### config.mk
export PLATFORM = asap7
export DESIGN_NAME = quad_position_decoder_flat
export DESIGN_NICKNAME = d
export VERILOG_FILES = /design/src/rtl/quad_position_decoder_if.sv /design/src/rtl/quad_position_decoder.sv /design/src/flat_wrapper.sv
export SDC_FILE = /design/constraint.sdc
export NUM_CORES = 1
export LEC_CHECK = 0
export ABC_AREA = 1
export BUFFER_PORTS_ARGS = -buffer_cell BUFx2_ASAP7_75t_R
export CORE_AREA = 1.5 1.5 11.8 12
export CORNER = WC
export CTS_BUF_LIST = BUFx2_ASAP7_75t_R
export DETAILED_ROUTE_END_ITERATION = 10
export DIE_AREA = 0 0 13.3 13.5
export GPL_TIMING_DRIVEN = 0
export PLACE_DENSITY = 0.74
export SLEW_MARGIN = 25
export SYNTH_ARGS = -nofsm -noshare
export SYNTH_HDL_FRONTEND = slang
export SYNTH_SLANG_ARGS = --single-unit
### constraint.sdc
# times in ps, capacitances in fF
create_clock -name clk -period 525 [get_ports clk]
set_input_delay 105 -clock clk [delete_from_list [all_inputs] [get_ports clk]]
set_output_delay 105 -clock clk [all_outputs]
set_load 2 [all_outputs]
### src/rtl/quad_position_decoder_if.sv
// Quadrature decoder bus interface.
// Bundles the control inputs (en, clr_pos), the raw phase lines (a_in, b_in) and the decoded
// outputs (pos, dir, step_pulse, err_pulse, err_count, moving).
//   master : drives en/clr_pos/a_in/b_in and observes the decoded outputs
//   slave  : the decoder itself
interface quad_position_decoder_if #(
  parameter int unsigned POS_WIDTH = 16
);
  logic                 en;
  logic                 clr_pos;
  logic                 a_in;
  logic                 b_in;
  logic [POS_WIDTH-1:0] pos;
  logic [1:0]           dir;
  logic                 step_pulse;
  logic                 err_pulse;
  logic [7:0]           err_count;
  logic                 moving;

  modport master (
    output en, clr_pos, a_in, b_in,
    input  pos, dir, step_pulse, err_pulse, err_count, moving
  );

  modport slave (
    input  en, clr_pos, a_in, b_in,
    output pos, dir, step_pulse, err_pulse, err_count, moving
  );
endinterface

### src/rtl/quad_position_decoder.sv
// Quadrature position decoder.
// Synchronises raw A/B phase lines, glitch-filters them, decodes the Gray sequence
// 00->01->11->10->00 into a signed position with direction, step and error events, and returns
// dir to idle after a period without activity.
// Ports:
//   clk  : system clock
//   rst  : synchronous reset, active-high
//   bus  : quad_position_decoder_if.slave
//          en, clr_pos, a_in, b_in in; pos, dir, step_pulse, err_pulse, err_count, moving out
module quad_position_decoder #(
  parameter int unsigned SYNC_STAGES  = 2,
  parameter int unsigned FILTER_LEN   = 3,
  parameter int unsigned POS_WIDTH    = 16,
  parameter int unsigned IDLE_TIMEOUT = 255
) (
  input  logic                   clk,
  input  logic                   rst,
  quad_position_decoder_if.slave bus
);

  localparam int unsigned FcW = $clog2(FILTER_LEN + 1);
  localparam int unsigned ToW = $clog2(IDLE_TIMEOUT + 1);

  localparam logic [1:0] DirIdle = 2'b00;
  localparam logic [1:0] DirCw   = 2'b01;
  localparam logic [1:0] DirCcw  = 2'b10;
  localparam logic [1:0] DirErr  = 2'b11;

  function automatic logic [1:0] gray_next(input logic [1:0] v);
    logic [1:0] r;
    unique case (v)
      2'b00:   r = 2'b01;
      2'b01:   r = 2'b11;
      2'b11:   r = 2'b10;
      default: r = 2'b00;
    endcase
    return r;
  endfunction

  // Synchronisers. vld_q marks stages that hold a real sample, so the cleared flops are never
  // mistaken for an input level of 00 right after reset.
  logic [SYNC_STAGES-1:0] a_sync_q, b_sync_q, vld_q;
  logic [1:0]             sync_ab;
  logic                   sync_vld;

  always_ff @(posedge clk) begin
    if (rst) begin
      a_sync_q <= '0;
      b_sync_q <= '0;
      vld_q    <= '0;
    end else begin
      a_sync_q <= {a_sync_q[SYNC_STAGES-2:0], bus.a_in};
      b_sync_q <= {b_sync_q[SYNC_STAGES-2:0], bus.b_in};
      vld_q    <= {vld_q[SYNC_STAGES-2:0], 1'b1};
    end
  end

  assign sync_ab  = {a_sync_q[SYNC_STAGES-1], b_sync_q[SYNC_STAGES-1]};
  assign sync_vld = vld_q[SYNC_STAGES-1];

  // Glitch filter. filt_vld_q is clear after reset so the first stable level is accepted even
  // when it equals the cleared value; that first acceptance only primes the decoder.
  logic [1:0]     filt_q, filt_d, cand_q, cand_d;
  logic           filt_vld_q, filt_vld_d, acc_q, acc_d;
  logic [FcW-1:0] cnt_q, cnt_d;

  always_comb begin
    filt_d     = filt_q;
    filt_vld_d = filt_vld_q;
    cand_d     = cand_q;
    cnt_d      = '0;
    acc_d      = 1'b0;
    if (sync_vld && (!filt_vld_q || sync_ab != filt_q)) begin
      cand_d = sync_ab;
      if (cnt_q != '0 && sync_ab == cand_q) begin
        cnt_d = cnt_q + 1'b1;
      end else begin
        cnt_d = FcW'(1);
      end
      if (cnt_d == FcW'(FILTER_LEN)) begin
        filt_d     = sync_ab;
        filt_vld_d = 1'b1;
        acc_d      = 1'b1;
        cnt_d      = '0;
      end
    end
  end

  always_ff @(posedge clk) begin
    if (rst) begin
      filt_q     <= 2'b00;
      filt_vld_q <= 1'b0;
      cand_q     <= 2'b00;
      cnt_q      <= '0;
      acc_q      <= 1'b0;
    end else begin
      filt_q     <= filt_d;
      filt_vld_q <= filt_vld_d;
      cand_q     <= cand_d;
      cnt_q      <= cnt_d;
      acc_q      <= acc_d;
    end
  end

  // Decoder. Acts one cycle after a level is accepted. prev_q always follows accepted levels,
  // even with en low, so re-enabling never produces an event for motion that happened meanwhile.
  logic [1:0]           prev_q, prev_d, dir_q, dir_d;
  logic                 primed_q, primed_d, step_q, step_d, err_q, err_d;
  logic [POS_WIDTH-1:0] pos_q, pos_d;
  logic [7:0]           errcnt_q, errcnt_d;
  logic [ToW-1:0]       idle_q, idle_d;
  logic                 live, fwd, rev, bad;

  always_comb begin
    prev_d   = prev_q;
    primed_d = primed_q;
    pos_d    = pos_q;
    dir_d    = dir_q;
    step_d   = 1'b0;
    err_d    = 1'b0;
    errcnt_d = errcnt_q;
    idle_d   = idle_q;

    live = acc_q && primed_q;
    fwd  = live && (filt_q == gray_next(prev_q));
    rev  = live && (prev_q == gray_next(filt_q));
    bad  = live && ((filt_q ^ prev_q) == 2'b11);

    if (acc_q) begin
      prev_d   = filt_q;
      primed_d = 1'b1;
    end

    // With en low, pulses simply stay low; everything else holds.
    if (bus.en) begin
      if (fwd) begin
        pos_d  = pos_q + 1'b1;
        dir_d  = DirCw;
        step_d = 1'b1;
        idle_d = '0;
      end else if (rev) begin
        pos_d  = pos_q - 1'b1;
        dir_d  = DirCcw;
        step_d = 1'b1;
        idle_d = '0;
      end else if (bad) begin
        dir_d  = DirErr;
        err_d  = 1'b1;
        idle_d = '0;
        if (errcnt_q != 8'hFF) begin
          errcnt_d = errcnt_q + 1'b1;
        end
      end else if (idle_q != ToW'(IDLE_TIMEOUT)) begin
        idle_d = idle_q + 1'b1;
        if (idle_d == ToW'(IDLE_TIMEOUT)) begin
          dir_d = DirIdle;
        end
      end
    end

    // The clear beats a coincident step; step_pulse and dir still report the step.
    if (bus.clr_pos) begin
      pos_d = '0;
    end
  end

  always_ff @(posedge clk) begin
    if (rst) begin
      prev_q   <= 2'b00;
      primed_q <= 1'b0;
      pos_q    <= '0;
      dir_q    <= DirIdle;
      step_q   <= 1'b0;
      err_q    <= 1'b0;
      errcnt_q <= 8'h00;
      idle_q   <= '0;
    end else begin
      prev_q   <= prev_d;
      primed_q <= primed_d;
      pos_q    <= pos_d;
      dir_q    <= dir_d;
      step_q   <= step_d;
      err_q    <= err_d;
      errcnt_q <= errcnt_d;
      idle_q   <= idle_d;
    end
  end

  assign bus.pos        = pos_q;
  assign bus.dir        = dir_q;
  assign bus.step_pulse = step_q;
  assign bus.err_pulse  = err_q;
  assign bus.err_count  = errcnt_q;
  assign bus.moving     = dir_q[0] ^ dir_q[1];

endmodule

### src/flat_wrapper.sv
// flat-port wrapper written by rule: the top's interface ports become plain ports
module quad_position_decoder_flat 
#(
  parameter int unsigned SYNC_STAGES  = 2,
  parameter int unsigned FILTER_LEN   = 3,
  parameter int unsigned POS_WIDTH    = 16,
  parameter int unsigned IDLE_TIMEOUT = 255
)
  (clk, rst, bus_en, bus_clr_pos, bus_a_in, bus_b_in, bus_pos, bus_dir, bus_step_pulse, bus_err_pulse, bus_err_count, bus_moving);
  quad_position_decoder_if #(.POS_WIDTH(POS_WIDTH)) bus_i ();
  input  logic clk;
  input  logic rst;
  input wire logic [$bits(bus_i.en)-1:0] bus_en;
  input wire logic [$bits(bus_i.clr_pos)-1:0] bus_clr_pos;
  input wire logic [$bits(bus_i.a_in)-1:0] bus_a_in;
  input wire logic [$bits(bus_i.b_in)-1:0] bus_b_in;
  output wire logic [$bits(bus_i.pos)-1:0] bus_pos;
  output wire logic [$bits(bus_i.dir)-1:0] bus_dir;
  output wire logic [$bits(bus_i.step_pulse)-1:0] bus_step_pulse;
  output wire logic [$bits(bus_i.err_pulse)-1:0] bus_err_pulse;
  output wire logic [$bits(bus_i.err_count)-1:0] bus_err_count;
  output wire logic [$bits(bus_i.moving)-1:0] bus_moving;
  assign bus_i.en = bus_en;
  assign bus_i.clr_pos = bus_clr_pos;
  assign bus_i.a_in = bus_a_in;
  assign bus_i.b_in = bus_b_in;
  assign bus_pos = bus_i.pos;
  assign bus_dir = bus_i.dir;
  assign bus_step_pulse = bus_i.step_pulse;
  assign bus_err_pulse = bus_i.err_pulse;
  assign bus_err_count = bus_i.err_count;
  assign bus_moving = bus_i.moving;
  quad_position_decoder #(.SYNC_STAGES(SYNC_STAGES), .FILTER_LEN(FILTER_LEN), .POS_WIDTH(POS_WIDTH), .IDLE_TIMEOUT(IDLE_TIMEOUT)) u_core (.clk(clk), .rst(rst), .bus(bus_i));
endmodule
==> results of run 1 <==
-- state kept, by name (all words and copies together), names as in the netlist, 2 cells and up --
| name | flops |
|---|---|
| u_core.cnt_q | 2 |
| u_core.idle_q | 8 |
| u_core.cand_q | 2 |
| u_core.bus.err_count | 8 |
| u_core.prev_q | 2 |
| u_core.bus.pos | 16 |
| u_core.filt_q | 2 |
| u_core.a_sync_q | 2 |
| u_core.b_sync_q | 2 |
| u_core.vld_q | 2 |
| u_core.bus.dir | 2 |
-- worst max-delay path by stage --
stage	slack, ps	cells past startpoint	endpoint
finish	-6	13	u_core.bus.pos[14]
global route	-22	13	u_core.bus.pos[14]
CTS	0.7	13	u_core.bus.pos[15]
detailed placement	-72	12	u_core.bus.pos[13]
global placement	-67	12	u_core.bus.pos[13]
floorplan	-27	10	u_core.bus.pos[8]
-- layout make-up --
class	count	area share [%]
Tap cell	76	3.64
Multi-Input combinational cell	290	52.7
Clock buffer	5	0.599
Sequential cell	53	25.4
Buffer	13	2.13
Inverter	66	4.93
Clock inverter	3	0.838
Timing Repair Buffer	78	9.72
-- stage by stage --
stage               power, mW  cell area (µm²)  setup WS, ps  utilization (%)  setup TNS, ps
floorplan               0.107             51.4         -26.9                -           -182
global placement        0.109             56.1         -67.3             53.3           -953
detailed placement      0.109             56.1         -71.6             53.3           -971
CTS                     0.151             58.4         0.664             55.4              0
global route            0.155             60.9         -21.7             57.8           -140
finish                  0.151             60.9         -5.55             57.8          -5.55
-- cells by family after synthesis --
logic type,Yosys count
buffers and inverters,79
adder cells (fa/ha/maj),1
AND/OR/NAND/NOR,129
flip-flops,53
AO/OA/AOI/OAI,125
XOR/XNOR,35
-- power breakdown --
part           internal (mW)  leakage, nW  total, mW  switching, mW
Combinational        0.00377          795    0.00920        0.00463
Clock                 0.0112         9.79     0.0453         0.0341
Sequential            0.0949          136     0.0960       0.000988
Total                  0.110          941      0.151         0.0397
-- per-layer routing --
| metal | vias up | GRT usage (%) | wire length (µm) |
|---|---|---|---|
| M1 | 1521 | - | - |
| M2 | 2014 | 13.7 | 380 |
| M3 | 160 | 13.7 | 498 |
| M4 | 27 | 1.84 | 65 |
| M5 | 0 | 1.60 | 25 |
| M6 | 0 | 0 | 0 |
| M7 | - | 0 | 0 |
-- cells in the final DEF (no fill, tap or decap), drive strengths merged --
cell type | synthesis | routed
DFFHQN | 53 | 53
FA | 1 | 1
AO21 | 27 | 27
INV | 66 | 68
OR4 | 2 | 2
OR3 | 8 | 8
XNOR2 | 2 | 2
OAI21 | 14 | 14
AOI221 | 1 | 1
AOI211 | 2 | 2
AND3 | 16 | 16
OR2 | 2 | 2
OA211 | 2 | 2
NOR3 | 7 | 7
NOR2 | 50 | 50
BUF | 13 | 96
AO31 | 1 | 1
NAND2 | 30 | 30
CKINVDC | 0 | 1
AND2 | 14 | 14
OA21 | 33 | 33
XOR2 | 33 | 33
AOI21 | 45 | 45
-- timing repair --
item | 4_1_cts | 5_1_grt
cloned | 0 | 1
setup buffers | 14 | 29
resized for setup | 9 | 12
endpoints found under the setup margin | 24 | 15
pin swaps | 6 | 23
==> run metrics, run 1 <==
Worst Skew approximately 11 ps; Worst Hold Path EP u_core.a_sync_q[0]; layout cell share with drive strength beyond 1 40.4%; Yosys reg bits 53; largest family of logic cells by synthesized area compound AO/OA/AOI/OAI gates; Initial DRC Count 31; share of synthesized cell area in and, or, nand and nor gates 23.8%; CTS Buffer Depth 2; pin count of the biggest net entering global routing 19; Compound-Gate Fraction of Synth Area 26.6%; HPWL after DPL 723 µm; gr usage total 6.39%; min Tclk post-route 531 ps; ratio of total power to cell area 2470 nW/µm²; Max Slew Vio Count 0; CP Buf/Inv Count 3; Wirelength per Cell 1.66 µm; Adder-Cell Fraction of Synth Area 0.399%; I/O pins 35; most frequent CP cell OAI21x1; syn nets between 400 and 500; top cell type's share of synthesized area just over 30%; relative slew slack between 60% and 70%; PortBufs 34; largest cells by area after synthesis DFFHQNx1, XOR2x2, AOI21x1; DR pass1 iterations 4; Antenna Cells 0; xor and xnor area share after synthesis 11.0%; Hold Path Origin bus_a_in; area taken by multi-input logic gates 32.1 µm²; source of the critical timing path u_core.prev_q[0]; status complete, but fails checks; Hold Slack 25.8 ps; YS warnings 1; Crit. End Element flip-flop; mapped cell area roughly 51 µm²; clock transition at the registers of the reported paths 85 ps; Final Worst Setup Slack -5.55 ps; post-synth top area cell DFFHQNx1; Die Wd 13.3 µm; Non-Filler Instances 584; RR Startpoint u_core.prev_q[0]; Avg Inst Size Synth ~0.12 µm²; R2R Setup Slk -6 ps; Overflow after GRT 0; HP Class primary input to flip-flop; CP delay by family, top simple AND/OR/NAND/NOR gates; critical path required time 598 ps; vias in the first global route 3443; Max Cap Viol 0; filler cell count 555; RePlAce Congestion 0.519; Final period util 101%; Least-Margin Pin Slew 127 ps; fmax between 1.5 and 2 GHz; RSZ-0062 raised after global routing yes; failing checks setup timing; Core Rows 38; CP Class flip-flop to flip-flop; Clk Latency, worst-skew pair 94 ps; final wirelength 969 µm; synthesized instance count 422; first-pass GRT wire length 1540 µm; Worst setup SP type flip-flop; die height 13.5 µm; total vias in the final route 3722; vias per cell 6.37; Cells after DPL 532; leakage power around 940 nW; DRC violations left 0; sequential fraction of the synthesis area ~30%; full die area ~180 µm²; nets 514; # setup viols final 1; Core Area 105 µm²; Syn-to-layout area delta 18.9%; CTS Hold Bufs 0; Critical Path Max Stage Delay approximately 110 ps; initial core utilization slightly below 50%; Critical Path Slowest Stage Cell DFFHQNx1; CP Max Fanout 6; CTS root buffer BUFx2; R2R cell count 13; cell with the most instances after synthesis INVx1; top post-synthesis cells by count INVx1, DFFHQNx1, NOR2x1; Reg area between 15 and 20 µm²; post-synth cell types 28; final hold vios 0; CTS tree done; htree depth 2; crit path DAT 604 ps; Top FF cell, synth DFFHQNx1; Final ANT Viol Nets 0; Critical R2R Capture u_core.bus.pos[14]; cts bufs inserted 5; Async S/R FF share, synth 0%; clk sinks 53; Max VDD drop 1350 µV; Min-Delay Path Depth 2; critical-path cell list BUFx3, AND2x4, OAI21x1, NOR2x2, BUFx3, XOR2x2, INVx2, NAND2x1, OAI21x1, NAND2x2, AND2x2, OAI21x1, AOI21x1
(Power assumes the default switching activity.)
==> run 2: changes to the inputs <==
Settings changed: CAP_MARGIN from default to 20, REMOVE_ABC_BUFFERS from default to 1.
==> run 2 against run 1 <==
The run still ends with setup timing unresolved. Maximum frequency fell by 2.2%. Die area did not move. Critical endpoint is now u_core.bus.pos[7]. Sequential power barely moved. Combinational power fell by 2.5%. First-iteration DRC count rose by 48%. Register-to-register slack got worse by 12 ps. Sequential cell count did not move. Cell count fell by 2.9%. Power rose by 1.9%. Wire length fell by 3.2%. Utilization fell by 1.1 points. Non-clock buffer count fell by 19.
==> run metrics, run 2 (synthesis gave the netlist of run 1 again) <==
crit path DAT 617 ps; failing checks setup timing; CP delay by family, top XOR/XNOR gates; gr busiest metal M2; Max Cap Viol 0; Util after Layout 56.7%; grt M2 use 14.2%; vias in the first global route 3499; Comb pwr share 5.8%; Overflow after GRT 0; sw frac 27.0%; status complete, but fails checks; min Tclk post-route 543 ps; CTS Hold Bufs 0; R2R Setup Slk -18 ps; Core Area approximately 110 µm²; sequential power share between 60% and 70%; fmax around 1.8 GHz; final wirelength 938 µm; Hold Slack 23.8 ps; RR Startpoint u_core.filt_q[1]; M4 track demand over resource about 2.2%; GR Layer Usage M3 13.9%; htree depth 2; Final period util 103%; # setup viols final 9; DRC violations left 0; Antenna Cells 0; final instance area 59.7 µm²; max FFs per register 16; total vias in the final route approximately 3600; Worst setup SP type flip-flop; DR pass1 iterations 3; RePlAce Congestion 0.518; nets 497; ratio of total power to cell area 2570 nW/µm²; source of the critical timing path u_core.filt_q[1]; initial core utilization 48.6%; most frequent cells in the layout BUFx2, INVx1, DFFHQNx1; clock share of power 31.4%; Power Internal 0.111 mW; critical-path cell list BUFx6f, AND2x4, OAI21x1, NOR2x2, BUFx6f, XOR2x2, NOR2x2, NAND2x1, OAI21x1, XOR2x2, OA21x2; I/O pins 35; clk sinks 53; Final Worst Setup Slack -17.7 ps; Wirelength per Cell 1.65 µm; final hold vios 0; CP Buf/Inv Count 2; Clk Latency, worst-skew pair 95 ps; die height 13.5 µm; Core Rows 38; CTS root buffer BUFx2; Non-Filler Instances 567; relative slew slack between 50% and 60%; Initial DRC Count 46; most common cell after layout, fill and taps aside BUFx2; first-pass GRT wire length 1570 µm; Worst Skew ~11 ps; RSZ-0062 raised after global routing yes; Hold Path Origin bus_a_in; pin count of the biggest net entering global routing 23; Critical Path Max Stage Delay ~110 ps; cts bufs inserted 5; PortBufs 34; HP Class primary input to flip-flop; leakage power between 900 and 1000 nW; Die Wd 13.3 µm; Crit. End Element flip-flop; gr usage total 6.52%; CP Class flip-flop to flip-flop; Cells after DPL between 500 and 600; Least-Margin Pin Slew 160 ps; Final ANT Viol Nets 0; Switch Pwr 0.0415 mW; full die area around 180 µm²; CTS tree done; CTS Buffer Depth 2; CP Max Fanout 8; Max VDD drop 1240 µV; vias per cell 6.38; Syn-to-layout area delta 16.6%; Setup WS pre-CTS -186 ps; Max Slew Vio Count 0; HPWL after DPL 661 µm; clock transition at the registers of the reported paths between 80 and 90 ps; layout cell share with drive strength beyond 1 37.5%; placed instance area ~55 µm²; critical path required time 599 ps; Critical Path Slowest Stage Cell DFFHQNx2
## run 2: changes by cell type in the layout (fill, tap and decap cells not counted), sizes merged
cell  before  now
BUF       96   77
NOR2      50   52
## run 2: path summary, 6_finish.rpt
path	cells after the start	to
min	2	u_core.a_sync_q[0]
max reg2reg	11	u_core.bus.pos[7]
max	11	u_core.bus.pos[7]
min reg2reg	1	u_core.b_sync_q[1]
## run 2: layer usage
layer	wire length, µm	part of all wire, %
M2	376	40
M3	479	51
M4	67	7.1
M5	15	1.6
M6	0	0
M7	0	0
## run 2: cell type report
cell class                 instances  area, µm²
fill                             564       45.6
multi-input combinational        292       32.2
sequential                        53       15.5
timing repair buffer              72       5.89
inverter                          66       3.05
tap                               76       2.22
clock inverter                     3      0.539
clock buffer                       5      0.365
## run 2: timing repair
item / CTS / global route
pin swaps: 25 / 12
setup buffers: 32 / 6
resized for setup: 19 / 3
setup endpoints to repair: 27 / 18
cloned: 1 / 1
## run 2: through the flow
step | power [mW] | setup TNS, ps
3_5_place_dp | 0.108 | -3442
4_1_cts | 0.154 | -45.2
5_1_grt | 0.157 | -258
2_1_floorplan | 0.106 | -2011
6_report | 0.153 | -76.7
3_3_place_gp | 0.108 | -4361
## run 2: power groups by stage
| stage | Clock (mW) | Combinational [mW] | Sequential (mW) |
|---|---|---|---|
| after global routing | 0.0516 | 0.00941 | 0.0964 |
| after CTS | 0.0488 | 0.00866 | 0.0962 |
| after global placement | 0 | 0.00833 | 0.0997 |
| after floorplan | 0 | 0.00635 | 0.0996 |
| final | 0.0482 | 0.00897 | 0.0962 |
| after detailed placement | 0 | 0.00839 | 0.0998 |
==> run 3: changes to the inputs <==
Settings changed: PLACE_DENSITY 0.74 to default, PLACE_DENSITY_LB_ADDON from default to 0.1.
==> run 3 against run 2 <==
The flow still finishes with violations (setup timing). Setup slack got worse by 6.6 ps. Sequential power is essentially flat. Global-route usage barely moved. Critical path depth is 1 higher. Hold slack better by 3.9 ps. Clock power down 6.0%. Critical endpoint is now u_core.bus.pos[14]. Maximum frequency down 1.2%. Cell count grew 2.1%. Count of clock-buffer cells in the layout unchanged. Utilization is 1.4 points higher.
==> run metrics, run 3 (synthesis gave the netlist of run 1 again) <==
clock share of power approximately 30%; total vias in the final route 3502; CTS root buffer BUFx2; Max VDD drop roughly 1100 µV; RePlAce Congestion roughly 0.53; leakage power 966 nW; failing checks setup timing; DRC violations left 0; critical-path cell list BUFx6f, AND2x4, OAI21x1, NOR2x2, BUFx4f, XOR2x2, NOR2x1, AND2x2, NAND2x1, AND2x2, OAI21x1, AOI21x1; M3 WL 496 µm; Hold Slack ~28 ps; sequential power share 63.9%; Core Rows 38; vias in the first global route 3428; first-pass GRT wire length approximately 1600 µm; Setup WS pre-CTS -190 ps; Worst Skew 13.0 ps; CTS Buffer Depth 2; area taken by multi-input logic gates approximately 33 µm²; Reg area 15.5 µm²; CP Buf/Inv Count 2; status complete, but fails checks; CTS tree done; Clk Latency, worst-skew pair 94 ps; Non-Filler Instances 579; Die Wd 13.3 µm; initial core utilization just under 50%; ratio of total power to cell area 2460 nW/µm²; min Tclk post-route 549 ps; Tot Pwr 0.150 mW; DR WL M4 53 µm; Critical Path Slowest Stage Cell DFFHQNx2; max FFs per register 16; CTS Hold Bufs 0; CP delay by family, top simple AND/OR/NAND/NOR gates; clk sinks 53; Util after Layout roughly three fifths; Worst setup SP type flip-flop; Max Slew Vio Count 0; Final ANT Viol Nets 0; Power Internal about 0.11 mW; Cells after DPL approximately 520; Critical Path Max Stage Delay about 120 ps; Initial DRC Count 56; DR pass1 iterations 3; M2 WL about 360 µm; Final period util 105%; HP Class primary input to flip-flop; RSZ-0062 raised after global routing yes; layout cell share with drive strength beyond 1 41.0%; clock transition at the registers of the reported paths 86 ps; full die area 180 µm²; gr usage total 6.52%; pin count of the biggest net entering global routing 23; Syn-to-layout area delta 19.6%; I/O pins 35; die height 13.5 µm; final wirelength approximately 930 µm; Wirelength per Cell 1.61 µm; filler cell count between 600 and 700; CP Max Fanout 5; Switch Pwr 0.0393 mW; final hold vios 0; Max Cap Viol 0; # setup viols final 14; fmax between 1.5 and 2 GHz; Overflow after GRT 0; CP Class flip-flop to flip-flop; critical path required time 607 ps; most common cell after layout, fill and taps aside BUFx2; vias per cell 6.05; Core Area 105 µm²; Antenna Cells 0; crit path DAT 631 ps; sw frac 26.1%; Least-Margin Pin Slew 162 ps; HPWL after DPL 673 µm; placed instance area 54.7 µm²; Crit. End Element flip-flop; cts bufs inserted 5; final instance area 61.2 µm²; Comb pwr share 6.0%; htree depth 2; most frequent cells in the layout BUFx2, INVx1, DFFHQNx1; Final Worst Setup Slack -24.3 ps; PortBufs 34; total negative slack -163 ps; nets 509; relative slew slack 49.5%
==> run 3: cell types whose count changed in the layout (fill, tap and decap cells not counted), moves of 3 or more <==
cell / previous run / this run
BUFx3: 4 / 14
NAND2x1: 27 / 24
NAND2x2: 3 / 6
NOR2x1: 44 / 37
NOR2x2: 8 / 15
==> run 3: worst paths after layout <==
kind / startpoint / end / slack [ps] / depth (start not counted)
worst max-delay path: u_core.filt_q[1] / u_core.bus.pos[14] / -24 / 12
worst min-delay path: bus_b_in / u_core.b_sync_q[0] / 28 / 2
worst max register to register: u_core.filt_q[1] / u_core.bus.pos[14] / -24 / 12
worst min register to register: u_core.vld_q[0] / u_core.vld_q[1] / 70 / 1
==> run 3: area by class of cell <==
class	count	area share (%)
Timing Repair Buffer	84	11.5
Clock buffer	5	0.596
Tap cell	76	3.62
Multi-Input combinational cell	292	53.5
Sequential cell	53	25.3
Inverter	66	4.98
Clock inverter	3	0.524
==> run 3: layer usage <==
metal | GRT usage, % | vias to the layer above | share of wire, %
M1 | - | 1513 | -
M2 | 13.5 | 1869 | 39
M3 | 14.6 | 99 | 53
M4 | 1.88 | 21 | 5.7
M5 | 1.44 | 0 | 2.1
M6 | 0 | 0 | 0
M7 | 0 | - | 0
==> run 3: what timing repair did <==
item                                    in CTS  in global routing
resized for setup                           22                 18
endpoints found under the setup margin      27                 18
pin swaps                                   19                 26
cloned                                       2                  1
setup buffers                               37                 13
==> run 3: power groups by stage <==
stage / registers (mW) / clock network (mW) / logic, mW
finish: 0.0960 / 0.0453 / 0.00904
global route: 0.0963 / 0.0493 / 0.00953
CTS: 0.0961 / 0.0466 / 0.00874
detailed placement: 0.0997 / 0 / 0.00843
global placement: 0.0997 / 0 / 0.00838
floorplan: 0.0996 / 0 / 0.00635
